[src/rtl/alu_cmd_link_if.sv]
// Byte-stream link between the application and the ALU command front end.
// Carries the inbound command stream and the outbound response stream.
interface alu_cmd_link_if;
  logic [7:0] in_data;
  logic       in_valid;
  logic       in_ready;
  logic [7:0] out_data;
  logic       out_valid;
  logic       out_ready;

  modport slave (
    input  in_data, in_valid, out_ready,
    output in_ready, out_data, out_valid
  );

  modport master (
    output in_data, in_valid, out_ready,
    input  in_ready, out_data, out_valid
  );
endinterface

[src/rtl/alu_cmd_link.sv]
// Assembles 5-byte command frames, drives the ALU from registers and
// returns a 3-byte {status, result} response after a fixed latency.
module alu_cmd_link #(
  parameter int unsigned ALU_LATENCY = 0
) (
  input  logic               clk,
  input  logic               rst_n,
  alu_cmd_link_if.slave      link,
  output logic [3:0]         alu_opcode,
  output logic [15:0]        alu_a,
  output logic [15:0]        alu_b,
  input  logic [15:0]        alu_result,
  output logic               busy
);

  typedef enum logic [1:0] {
    S_RX,
    S_EXEC,
    S_TX
  } state_e;

  localparam logic [3:0] LAT     = 4'(ALU_LATENCY);
  localparam logic [3:0] OP_NOP  = 4'b0000;
  localparam logic [3:0] OP_RST  = 4'b0001;

  state_e      state_q, state_d;
  logic [2:0]  cnt_q, cnt_d;
  logic [3:0]  lat_q, lat_d;
  logic [7:0]  frm_q [4];
  logic [7:0]  frm_d [4];
  logic [3:0]  op_q, op_d;
  logic [15:0] a_q, a_d;
  logic [15:0] b_q, b_d;
  logic [7:0]  st_q, st_d;
  logic [15:0] res_q, res_d;

  logic [3:0]  hdr_op;
  logic        hdr_bad;
  logic        op_ok;

  assign hdr_op = frm_q[0][3:0];

  always_comb begin
    op_ok = 1'b0;
    unique case (hdr_op)
      4'b0000, 4'b0001, 4'b0100, 4'b0101,
      4'b1000, 4'b1001, 4'b1010, 4'b1011,
      4'b1100, 4'b1101: op_ok = 1'b1;
      default:          op_ok = 1'b0;
    endcase
  end

  assign hdr_bad = (frm_q[0][7:4] != 4'h0) || !op_ok;

  always_comb begin
    state_d = state_q;
    cnt_d   = cnt_q;
    lat_d   = lat_q;
    frm_d   = frm_q;
    op_d    = op_q;
    a_d     = a_q;
    b_d     = b_q;
    st_d    = st_q;
    res_d   = res_q;
    unique case (state_q)
      S_RX: begin
        if (link.in_valid) begin
          if (cnt_q != 3'd4) begin
            frm_d[cnt_q[1:0]] = link.in_data;
            cnt_d = cnt_q + 3'd1;
          end else begin
            cnt_d = 3'd0;
            unique case (1'b1)
              hdr_bad: begin
                st_d    = {1'b1, 3'b000, hdr_op};
                res_d   = 16'h0000;
                state_d = S_TX;
              end
              (!hdr_bad && hdr_op == OP_NOP): begin
                state_d = S_RX;
              end
              (!hdr_bad && hdr_op == OP_RST): begin
                op_d    = 4'h0;
                a_d     = 16'h0000;
                b_d     = 16'h0000;
                st_d    = 8'h01;
                res_d   = 16'h0000;
                state_d = S_TX;
              end
              default: begin
                op_d    = hdr_op;
                a_d     = {frm_q[1], frm_q[2]};
                b_d     = {frm_q[3], link.in_data};
                lat_d   = 4'h0;
                state_d = S_EXEC;
              end
            endcase
          end
        end
      end
      S_EXEC: begin
        if (lat_q == LAT) begin
          res_d   = alu_result;
          st_d    = {4'b0000, op_q};
          cnt_d   = 3'd0;
          state_d = S_TX;
        end else begin
          lat_d = lat_q + 4'h1;
        end
      end
      S_TX: begin
        if (link.out_ready) begin
          if (cnt_q == 3'd2) begin
            cnt_d   = 3'd0;
            state_d = S_RX;
          end else begin
            cnt_d = cnt_q + 3'd1;
          end
        end
      end
      default: state_d = S_RX;
    endcase
  end

  always_ff @(posedge clk or negedge rst_n) begin
    if (!rst_n) begin
      state_q <= S_RX;
      cnt_q   <= 3'd0;
      lat_q   <= 4'h0;
      for (int i = 0; i < 4; i++) frm_q[i] <= 8'h00;
      op_q    <= 4'h0;
      a_q     <= 16'h0000;
      b_q     <= 16'h0000;
      st_q    <= 8'h00;
      res_q   <= 16'h0000;
    end else begin
      state_q <= state_d;
      cnt_q   <= cnt_d;
      lat_q   <= lat_d;
      frm_q   <= frm_d;
      op_q    <= op_d;
      a_q     <= a_d;
      b_q     <= b_d;
      st_q    <= st_d;
      res_q   <= res_d;
    end
  end

  // Ready is masked by rst_n so nothing is accepted while reset is held.
  assign link.in_ready  = rst_n && (state_q == S_RX);
  assign link.out_valid = (state_q == S_TX);

  always_comb begin
    link.out_data = 8'h00;
    if (state_q == S_TX) begin
      unique case (cnt_q)
        3'd0:    link.out_data = st_q;
        3'd1:    link.out_data = res_q[15:8];
        3'd2:    link.out_data = res_q[7:0];
        default: link.out_data = 8'h00;
      endcase
    end
  end

  assign alu_opcode = op_q;
  assign alu_a      = a_q;
  assign alu_b      = b_q;
  assign busy       = (state_q != S_RX);

endmodule

[src/flat_wrapper.sv]
// flat-port wrapper written by rule: the top's interface ports become plain ports
module alu_cmd_link_flat 
#(
  parameter int unsigned ALU_LATENCY = 0
)
  (clk, rst_n, alu_opcode, alu_a, alu_b, alu_result, busy, link_in_data, link_in_valid, link_out_ready, link_in_ready, link_out_data, link_out_valid);
  alu_cmd_link_if link_i ();
  input  logic clk;
  input  logic rst_n;
  output logic [3:0] alu_opcode;
  output logic [15:0] alu_a;
  output logic [15:0] alu_b;
  input  logic [15:0] alu_result;
  output logic busy;
  input wire logic [$bits(link_i.in_data)-1:0] link_in_data;
  input wire logic [$bits(link_i.in_valid)-1:0] link_in_valid;
  input wire logic [$bits(link_i.out_ready)-1:0] link_out_ready;
  output wire logic [$bits(link_i.in_ready)-1:0] link_in_ready;
  output wire logic [$bits(link_i.out_data)-1:0] link_out_data;
  output wire logic [$bits(link_i.out_valid)-1:0] link_out_valid;
  assign link_i.in_data = link_in_data;
  assign link_i.in_valid = link_in_valid;
  assign link_i.out_ready = link_out_ready;
  assign link_in_ready = link_i.in_ready;
  assign link_out_data = link_i.out_data;
  assign link_out_valid = link_i.out_valid;
  alu_cmd_link #(.ALU_LATENCY(ALU_LATENCY)) u_core (.clk(clk), .rst_n(rst_n), .link(link_i), .alu_opcode(alu_opcode), .alu_a(alu_a), .alu_b(alu_b), .alu_result(alu_result), .busy(busy));
endmodule
[config.mk]
export PLATFORM = ihp-sg13g2
export DESIGN_NAME = alu_cmd_link_flat
export DESIGN_NICKNAME = d
export VERILOG_FILES = /design/src/rtl/alu_cmd_link_if.sv /design/src/rtl/alu_cmd_link.sv /design/src/flat_wrapper.sv
export SDC_FILE = /design/constraint.sdc
export NUM_CORES = 1
export LEC_CHECK = 0
export BUFFER_PORTS_ARGS = -buffer_cell sg13g2_buf_1
export CAP_MARGIN = 20
export CORE_ASPECT_RATIO = 2
export CORE_MARGIN = 35
export CORE_UTILIZATION = 56
export DETAILED_ROUTE_END_ITERATION = 8
export PLACE_DENSITY = 0.81
export SLEW_MARGIN = 20
export SYNTH_ARGS = -nofsm -noshare
export SYNTH_HDL_FRONTEND = slang
export SYNTH_SLANG_ARGS = --single-unit
[constraint.sdc]
create_clock -name clk -period 2.42 [get_ports clk]
set_input_delay 0.726 -clock clk [delete_from_list [all_inputs] [get_ports clk]]
set_output_delay 0.726 -clock clk [all_outputs]
set_load 0.03 [all_outputs]
# == Word level (Yosys, flattened, before mapping) ==
# Memories as Yosys holds them, arrays and structs flattened.
# Cells that the tools add are included.
# totals
register_bits,101
rom_bits,16
inputBits,28
out_inout_bits,47
wordCells,96
n_memories,1
# mem_list
memory,depth,word_bits,rd,rd_ports_with_merged_regs,write_ports,line,rtl
(no name shown),16,1,1,0,0,alu_cmd_link.sv:45,unique case (hdr_op)
# classes
n_addsub,2
n_lt_le_gt_ge,2
eq_ne,15
n_mux,36
n_bitwise,3
n_reduce_logical,25
# ops
operator,n
$pmux 16 s2,3
$mux 16,4
$mux 8,5
$bwmux 32,1
$pmux 8 s2,2
$pmux 8 s3,1
$reduce_and 5->1,4
$demux 8 s2,1
$mux 4,4
$pmux 4 s2,2
$mux 3,5
$ne 2x2->1 const B,6
$mux 2,5
$pmux 3 s3,1
$logic_not 4->1,2
$reduce_and 4->1,2
$pmux 2 s3,1
$add 4x1->4 const B,1
$eq 4x1->1 const B,1
$logic_and 1x1->1,4
$ne 2x1->1 const B,2
$pmux 2 s2,1
$reduce_bool 2->1,2
$reduce_bool 4->1,1
other kinds (19),22

# == Logic depth before layout (Yosys ltp) ==
# Gate-level depths: netlist of run 1.
# An unclocked memory read counts as a cell.
# logic_depth
word_depth,10
mapped_depth,7
mapped_depth_nobuf,4

# == Worst setup path after synthesis of run 1 ==
# No wires, ideal clock.
# synth_path
path_type,reg2out
from,reg u_core.state_q[1]
to,out link_out_data[0]
arrival_ns,1.118
required_ns,1.694
slack_ns,0.576
path_stages_with_launch,5
path_buffers,1
cell_sequence,dfrbpq_1 -> buf_8 -> nor2b_1 -> nand2_1 -> nor2_1
# synth_between
elab_chain_len,2
# synth_lines
item,line,rtl
start: declaration,alu_cmd_link.sv:26,"state_e state_q, state_d;"
start signal: assignment,alu_cmd_link.sv:137,state_q <= state_d;
$eq 2x2->1,-,
via link_out_valid,flat_wrapper.sv:20,output wire logic [$bits(link_i.out_valid)-1:0] link_out_valid;
$mux 8,alu_cmd_link.sv:155,if (state_q == S_TX) begin
end: declaration,flat_wrapper.sv:19,output wire logic [$bits(link_i.out_data)-1:0] link_out_data;
# The timed path passes the listed nets, and every way through them passes these cells.

# == Final worst setup path of run 1 ==
# layout_path
from,reg u_core.cnt_q[0]
to,out link_out_data[6]
# layout_between
elab_chain_len,3
elab_cells_between_ends,5
classes_between,2 x eq/ne; 2 x mux; 1 x reduce/logical
# layout_lines
item,line,rtl
start: declaration,alu_cmd_link.sv:27,"logic [2:0] cnt_q, cnt_d;"
start signal: assignment,alu_cmd_link.sv:138,cnt_q <= cnt_d;
$eq 3x2->1 (tied with other cells),alu_cmd_link.sv:156,unique case (cnt_q)
$pmux 8 s3 *,alu_cmd_link.sv:156,
$mux 8 *,alu_cmd_link.sv:155,
# Every way passes the cells marked *; elsewhere a longest branch is shown, timed or not.

==> results of run 1 <==
cells in the final DEF, fill, tap and decap left out, drive strengths merged:
cell    instances
buf           132
dfrbpq         98
mux2           75
nand2          45
and2           38
inv            28
nor2           23
o21ai          21
a22oi          11
nand4           9
a21oi           9
nor2b           7
nand3           6
a221oi          4
nor4            4
or2             3
xor2            3
nand2b          2
nand3b          2
nor3            1
a21o            1
and3            1
cell type report:
class                           count  area share, %
Multi-Input combinational cell    265           32.0
Inverter                           14          0.783
Sequential cell                    98           49.4
Clock buffer                       17           7.70
Clock inverter                     14          0.783
Timing Repair Buffer              115           9.36
Yosys cell counts, types with 6 or more instances:
cell type / instances
sg13g2_dfrbpq_1: 98
sg13g2_mux2_1: 75
sg13g2_nand2_1: 41
sg13g2_and2_1: 38
sg13g2_nor2_1: 22
sg13g2_o21ai_1: 21
sg13g2_inv_1: 14
sg13g2_a22oi_1: 11
sg13g2_nand4_1: 9
sg13g2_a21oi_1: 8
sg13g2_buf_8: 7
sg13g2_nand3_1: 6
sg13g2_nor2b_1: 6
power by group through the flow:
stage / sequential, uW / combinational, uW / clock [uW]
4_1_cts: 3470 / 1500 / 1500
3_3_place_gp: 3460 / 1440 / 0
2_1_floorplan: 3560 / 948 / 0
6_report: 3460 / 1480 / 1480
3_5_place_dp: 3470 / 1490 / 0
5_1_grt: 3520 / 1620 / 1560
worst max-delay path, cell delays in order (launching register included):
cell	delay, ps
sg13g2_dfrbpq_1	270
sg13g2_nor2b_1	240
sg13g2_buf_1	230
sg13g2_a22oi_1	130
sg13g2_nor2_1	70
sg13g2_buf_1	170
kinds of logic (layout without fill, tap and decap cells):
| group | Yosys count | in the layout |
|---|---|---|
| xor gates and xnor gates | 3 | 3 |
| and+or+nand+nor | 141 | 141 |
| buffers and inverters | 32 | 160 |
| DFF | 98 | 98 |
| muxes | 75 | 75 |
| AOI/OAI and AO/OA | 46 | 46 |
sequential cells by signal, summed over array words and instances (netlist names):
| register | count |
|---|---|
| u_core.frm_q | 32 |
| u_core.lat_q | 4 |
| u_core.alu_b | 16 |
| u_core.state_q | 2 |
| u_core.alu_opcode | 4 |
| u_core.res_q | 16 |
| u_core.alu_a | 16 |
| u_core.st_q | 5 |
| u_core.cnt_q | 3 |
through the flow:
step / hold WS, ps / utilization [%]
6_report: 298 / 68.1
5_1_grt: 309 / 68.1
4_1_cts: 298 / 68.1
3_5_place_dp: 289 / 62.3
3_3_place_gp: 283 / 62.3
2_1_floorplan: 272 / -
final timing paths:
kind	from	end	slack, ps
worst max-delay path	u_core.cnt_q[0]	link_out_data[6]	280
worst min-delay path	u_core.res_q[2]	u_core.res_q[2]	300
worst max register to register	u_core.cnt_q[1]	u_core.alu_a[0]	760
worst min register to register	u_core.res_q[2]	u_core.res_q[2]	300
max in group asynchronous	rst_n	u_core.alu_b[10]	760
min in group asynchronous	rst_n	u_core.alu_a[15]	850
metal layers:
metal   GRT usage, %  vias to the layer above  share of wire (%)
Metal4        0.0469                        0                1.9
Metal1             -                     1695                  -
Metal5             0                        -                  0
Metal3          8.63                       66                 43
Metal2          15.1                     1509                 55
==> insert_results.sql, run 1 <==
INSERT INTO impl_metrics (metric_group, metric, value, unit) VALUES
('power_and_ir_drop', 'p_int', '4840', 'uW'),
('finish', 'final_instance_count_excl_fillers', '523', ''),
('clock_tree', 'cts_root_buffer', 'sg13g2_buf_8', ''),
('detailed_routing', 'route.antenna.remaining_nets', '0', ''),
('yosys', 'synthesis.nets', '423', ''),
('clock_tree', 'holdBufCountCts', '0', ''),
('yosys', 'synth-xor-area-share', '0.521', '%'),
('power_and_ir_drop', 'clock_power_share', '23.1', '%'),
('detailed_routing', 'dr_total_vias', '3270', ''),
('timing', 'clock.fmax', '467', 'MHz'),
('floorplanning', 'num_io_pins', '75', ''),
('floorplanning', 'tap-cell-count', '0', ''),
('place', 'post-place-cells', '492', ''),
('power_and_ir_drop', 'total_switching_power', '1590', 'uW'),
('yosys', 'synth_compound_gate_area_share', '5.59', '%'),
('floorplanning', 'std_cell_rows', '44', ''),
('yosys', 'synth.yosys.seq_area_share', '57.4', '%'),
('yosys', 'syn_area', '8370', 'um2'),
('yosys', 'postSynthAreaPerCell', '21.2', 'um2'),
('power_and_ir_drop', 'ir_drop', '7050', 'uV'),
('timing', 'max_fanout_violation_count', '1', ''),
('clock_tree', 'cts.path.max_buffers', '2', ''),
('finish', 'layout.area.seq', '4800', 'um2'),
('detailed_routing', 'drcViolationCount', '0', ''),
('place', 'detailed_place.area', '8900', 'um2'),
('clock_tree', 'cts.repair_timing.setup_buffer_count', '0', ''),
('yosys', 'synth-main-ff-cell', 'sg13g2_dfrbpq_1', ''),
('setup_path', 'timing.critical_path.from_type', 'flip-flop', ''),
('floorplanning', 'placeableCoreArea', '14300', 'um2'),
('clock_tree', 'worstSkewPairLatency', '300', 'ps'),
('place', 'io_buffer_count', '74', ''),
('setup_path', 'timing.critical_path.fanout_max', '8', ''),
('place', 'gp_congestion', '0.541', ''),
('detailed_routing', 'routed_via_density', '6.25', ''),
('power_and_ir_drop', 'pwr_density_cell', '660', 'nW/um2'),
('grt', 'grtUsageTotal', '5.77', '%'),
('timing', 'finalClockSkew', '10.2', 'ps'),
('min_path', 'timing.hold.worst.class', 'reg2reg', ''),
('power_and_ir_drop', 'power', '6420', 'uW'),
('clock_tree', 'clock_tree_from_tritoncts', 'built', ''),
('outcome', 'failed_checks', 'fanout limit', ''),
('floorplanning', 'initial_core_util', '58.5', '%'),
('finish', 'final_layout_size_suffix_gt1_share', '6.50', '%'),
('timing', 'fin_setup_tns', '0', 'ps'),
('floorplanning', 'die_y', '243', 'um'),
('yosys', 'yosys.area.top_type_share', '57.4', '%'),
('yosys', 'synth.mux.area_fraction', '16.3', '%'),
('place', 'dp_slack', '321', 'ps'),
('power_and_ir_drop', 'seq_power_share', '53.9', '%'),
('min_path', 'min_path_cells', '2', ''),
('detailed_routing', 'wl_per_cell', '30.3', 'um'),
('timing', 'worst_slack', '277', 'ps'),
('setup_path', 'worst-endpoint-required', '1690', 'ps'),
('detailed_routing', 'dr_iter_0_viols', '184', ''),
('grt', 'grt_start_max_net_pins', '17', ''),
('setup_path', 'critPathKind', 'reg2out', ''),
('yosys', 'postSynthRegisterBits', '98', ''),
('place', 'post-dp-hpwl', '12800', 'um'),
('detailed_routing', 'route.final.wire_length', '15900', 'um'),
('detailed_routing', 'drt_first_pass_iters', '4', ''),
('detailed_routing', 'metal3WireLength', '6850', 'um'),
('timing', 'setup_violations', '0', ''),
('grt', 'overflow', '0', ''),
('finish', 'areaGrowthSynthToFinish', '16.3', '%'),
('yosys', 'synthSimpleGateAreaFrac', '14.8', '%'),
('outcome', 'outcome', 'finished with violations', ''),
('finish', 'fillerInstances', '636', ''),
('timing', 'tightest_slew', '420', 'ps'),
('floorplanning', 'width_of_the_chip', '156', 'um'),
('yosys', 'netlist_instances', '395', ''),
('detailed_routing', 'wl_metal2', '8700', 'um');
(Power assumes the default switching activity.)
==> run 2, diff against run 1 <==
--- a/config.mk
+++ b/config.mk
@@ -8,7 +8,7 @@
 export BUFFER_PORTS_ARGS = -buffer_cell sg13g2_buf_1
 export CAP_MARGIN = 20
 export CORE_ASPECT_RATIO = 2
-export CORE_MARGIN = 35
+export CORE_MARGIN = 24
 export CORE_UTILIZATION = 56
 export DETAILED_ROUTE_END_ITERATION = 8
 export PLACE_DENSITY = 0.81
==> run 2 against run 1 <==
Effect of this change: the flow still finishes with violations (fanout limit); combinational power about the same; sequential share of layout area rose by 0.44 points; worst hold slack improved by 1.1 ps; clock-buffer cell count unchanged; die area fell by 22%; clock power is essentially flat; register-to-register slack worse by 120 ps; largest power group unchanged.
==> insert_results.sql, run 2 (synthesis results as in run 1) <==
INSERT INTO impl_metrics (metric_group, metric, value, unit) VALUES
('finish', 'layout.nets', '537', ''),
('setup_path', 'critPathArrivalTime', '1400', 'ps'),
('detailed_routing', 'metal4RoutedLength', '511', 'um'),
('floorplanning', 'die-area', '29700', 'um2'),
('place', 'gp_congestion', '0.558', ''),
('timing', 'timing.final.crit_period', '2120', 'ps'),
('grt', 'grtUsageTotal', '7.43', '%'),
('finish', 'areaGrowthSynthToFinish', '15.2', '%'),
('timing', 'hold_ws', '299', 'ps'),
('power_and_ir_drop', 'leakage_power_total', '0.380', 'uW'),
('power_and_ir_drop', 'ir_drop', '6150', 'uV'),
('timing', 'finalClockSkew', '5.45', 'ps'),
('power_and_ir_drop', 'pwr_density_cell', '666', 'nW/um2'),
('run', 'timing.max_cap.violations', '0', ''),
('timing', 'layout_worst_path_cycle_share', '87.7', '%'),
('floorplanning', 'num_io_pins', '75', ''),
('timing', 'maxSlewHeadroom', '81.1', '%'),
('detailed_routing', 'route.final.wire_length', '15400', 'um'),
('clock_tree', 'post_cts.resized_instances', '0', ''),
('finish', 'layout_commonest_cell', 'sg13g2_buf_1', ''),
('setup_path', 'critPathKind', 'reg2out', ''),
('clock_tree', 'cts_max_level', '4', ''),
('clock_tree', 'cts.repair_timing.setup_buffer_count', '0', ''),
('finish', 'fillerInstances', '704', ''),
('timing', 'clock.fmax', '471', 'MHz'),
('outcome', 'outcome', 'finished with violations', ''),
('finish', 'layout.area.seq', '4800', 'um2'),
('clock_tree', 'clk_pin_slew', '30', 'ps'),
('detailed_routing', 'route.antenna.remaining_nets', '0', ''),
('floorplanning', 'initial_core_util', '56.9', '%'),
('timing', 'tightest_slew', '475', 'ps'),
('detailed_routing', 'dr_iter_0_viols', '226', ''),
('floorplanning', 'tap-cell-count', '0', ''),
('clock_tree', 'cts_inserted_buffers', '17', ''),
('finish', 'area_taken_by_multi_input_logic_gates', '3110', 'um2'),
('setup_path', 'max_stage_delay', '280', 'ps'),
('detailed_routing', 'wl_metal2', '8800', 'um'),
('outcome', 'failed_checks', 'fanout limit', ''),
('timing', 'max_fanout_violation_count', '1', ''),
('clock_tree', 'cts_sinks', '98', ''),
('detailed_routing', 'dr_total_vias', '3258', ''),
('finish', 'mostFrequentLayoutCells', '110 x sg13g2_buf_1, 98 x sg13g2_dfrbpq_1, 75 x sg13g2_mux2_1', ''),
('setup_path', 'timing.critical_path.from_type', 'flip-flop', ''),
('detailed_routing', 'metal3WireLength', '6110', 'um'),
('setup_path', 'setup.worst_path.end_class', 'output port', ''),
('grt', 'overflow', '0', ''),
('grt', 'grt_antenna_before_repair', '0', ''),
('min_path', 'timing.hold.worst.class', 'reg2reg', ''),
('finish', 'antennaDiodeCount', '0', ''),
('grt', 'wire_length_of_the_first_global_routing_pass', '23900', 'um'),
('setup_path', 'timing.critical_path.fanout_max', '8', ''),
('detailed_routing', 'routed_via_density', '6.25', ''),
('timing', 'worst_slack', '299', 'ps'),
('finish', 'largest_register_ffs', '32', ''),
('min_path', 'min_path_cells', '2', ''),
('timing', 'setup_violations', '0', ''),
('clock_tree', 'clock_tree_from_tritoncts', 'built', ''),
('place', 'dp_slack', '194', 'ps'),
('setup_path', 'worst-endpoint-required', '1690', 'ps'),
('timing', 'fin_setup_tns', '0', 'ps'),
('timing', 'report.final.slew_viol_count', '0', ''),
('grt', 'grt_pass1_vias', '3459', ''),
('timing', 'timing_hold_violations_final', '0', ''),
('setup_path', 'reg2reg_depth', '6', ''),
('setup_path', 'cp_cell_sequence', 'nor2b_1 -> nand2_1 -> buf_1 -> nor2_1 -> buf_1', ''),
('floorplanning', 'placeableCoreArea', '14700', 'um2'),
('finish', 'final_layout_size_suffix_gt1_share', '5.76', '%'),
('floorplanning', 'std_cell_rows', '45', ''),
('setup_path', 'most_common_cell_on_crit_path', 'sg13g2_buf_1', ''),
('setup_path', 'master_of_the_slowest_instance_on_the_critical_path', 'sg13g2_nor2b_1', ''),
('place', 'io_buffer_count', '74', ''),
('place', 'post-dp-hpwl', '12300', 'um'),
('floorplanning', 'width_of_the_chip', '134', 'um'),
('finish', 'regMostFlops', 'u_core.frm_q', ''),
('grt', 'grt_start_max_net_pins', '17', ''),
('clock_tree', 'cts.path.max_buffers', '2', ''),
('timing', 'unrepaired_setup_endpoints_after_global_routing', 'false', ''),
('detailed_routing', 'wl_per_cell', '29.6', 'um'),
('detailed_routing', 'drcViolationCount', '0', ''),
('detailed_routing', 'drt_first_pass_iters', '4', ''),
('floorplanning', 'die_y', '221', 'um'),
('clock_tree', 'holdBufCountCts', '0', ''),
('clock_tree', 'cts_root_buffer', 'sg13g2_buf_8', ''),
('clock_tree', 'worstSkewPairLatency', '290', 'ps');
## run 2: power by group
part	internal (uW)	total (uW)	switching (uW)
combinational	670	1470	803
sequential	3160	3460	305
clock	1010	1490	484
total	4830	6420	1590
## run 2: metrics by stage
step                total power (uW)  area [um2]  cells  util [%]
CTS                             6450        9640    521      65.6
floorplan                       4510        8370    395         -
global placement                4880        8820    490      60.0
detailed placement              4960        8820    490      60.0
global route                    6700        9640    521      65.6
finish                          6420        9640    521      65.6
## run 2: path summary, 6_finish.rpt
check	start	end	slack, ps
min in group asynchronous	rst_n	u_core.frm_q[27]	740
min	u_core.res_q[6]	u_core.res_q[6]	300
max in group asynchronous	rst_n	u_core.frm_q[17]	930
max reg2reg	u_core.cnt_q[1]	u_core.alu_b[12]	640
max	u_core.state_q[1]	link_out_data[5]	300
min reg2reg	u_core.res_q[6]	u_core.res_q[6]	300
## run 2: critical path: cells and delay by family (launching register included)
kind / cells / cell delay (ps)
AND/OR/NAND/NOR: 3 / 500
buffers and inverters: 2 / 340
flip-flops: 1 / 260
## run 2: layout make-up
class                   instances  share of cell area (%)
clock inverters                14                   0.790
multi-input cells             265                    32.3
clock buffers                  17                    7.77
flip-flops and latches         98                    49.8
repair buffers                113                    8.56
inverters                      14                   0.790
## run 2: metal layers
layer | part of all wire (%) | track usage, % | vias up
Metal5 | 0 | 0 | -
Metal4 | 3.3 | 0.156 | 0
Metal3 | 40 | 10.4 | 67
Metal2 | 57 | 20.2 | 1508
Metal1 | - | - | 1683
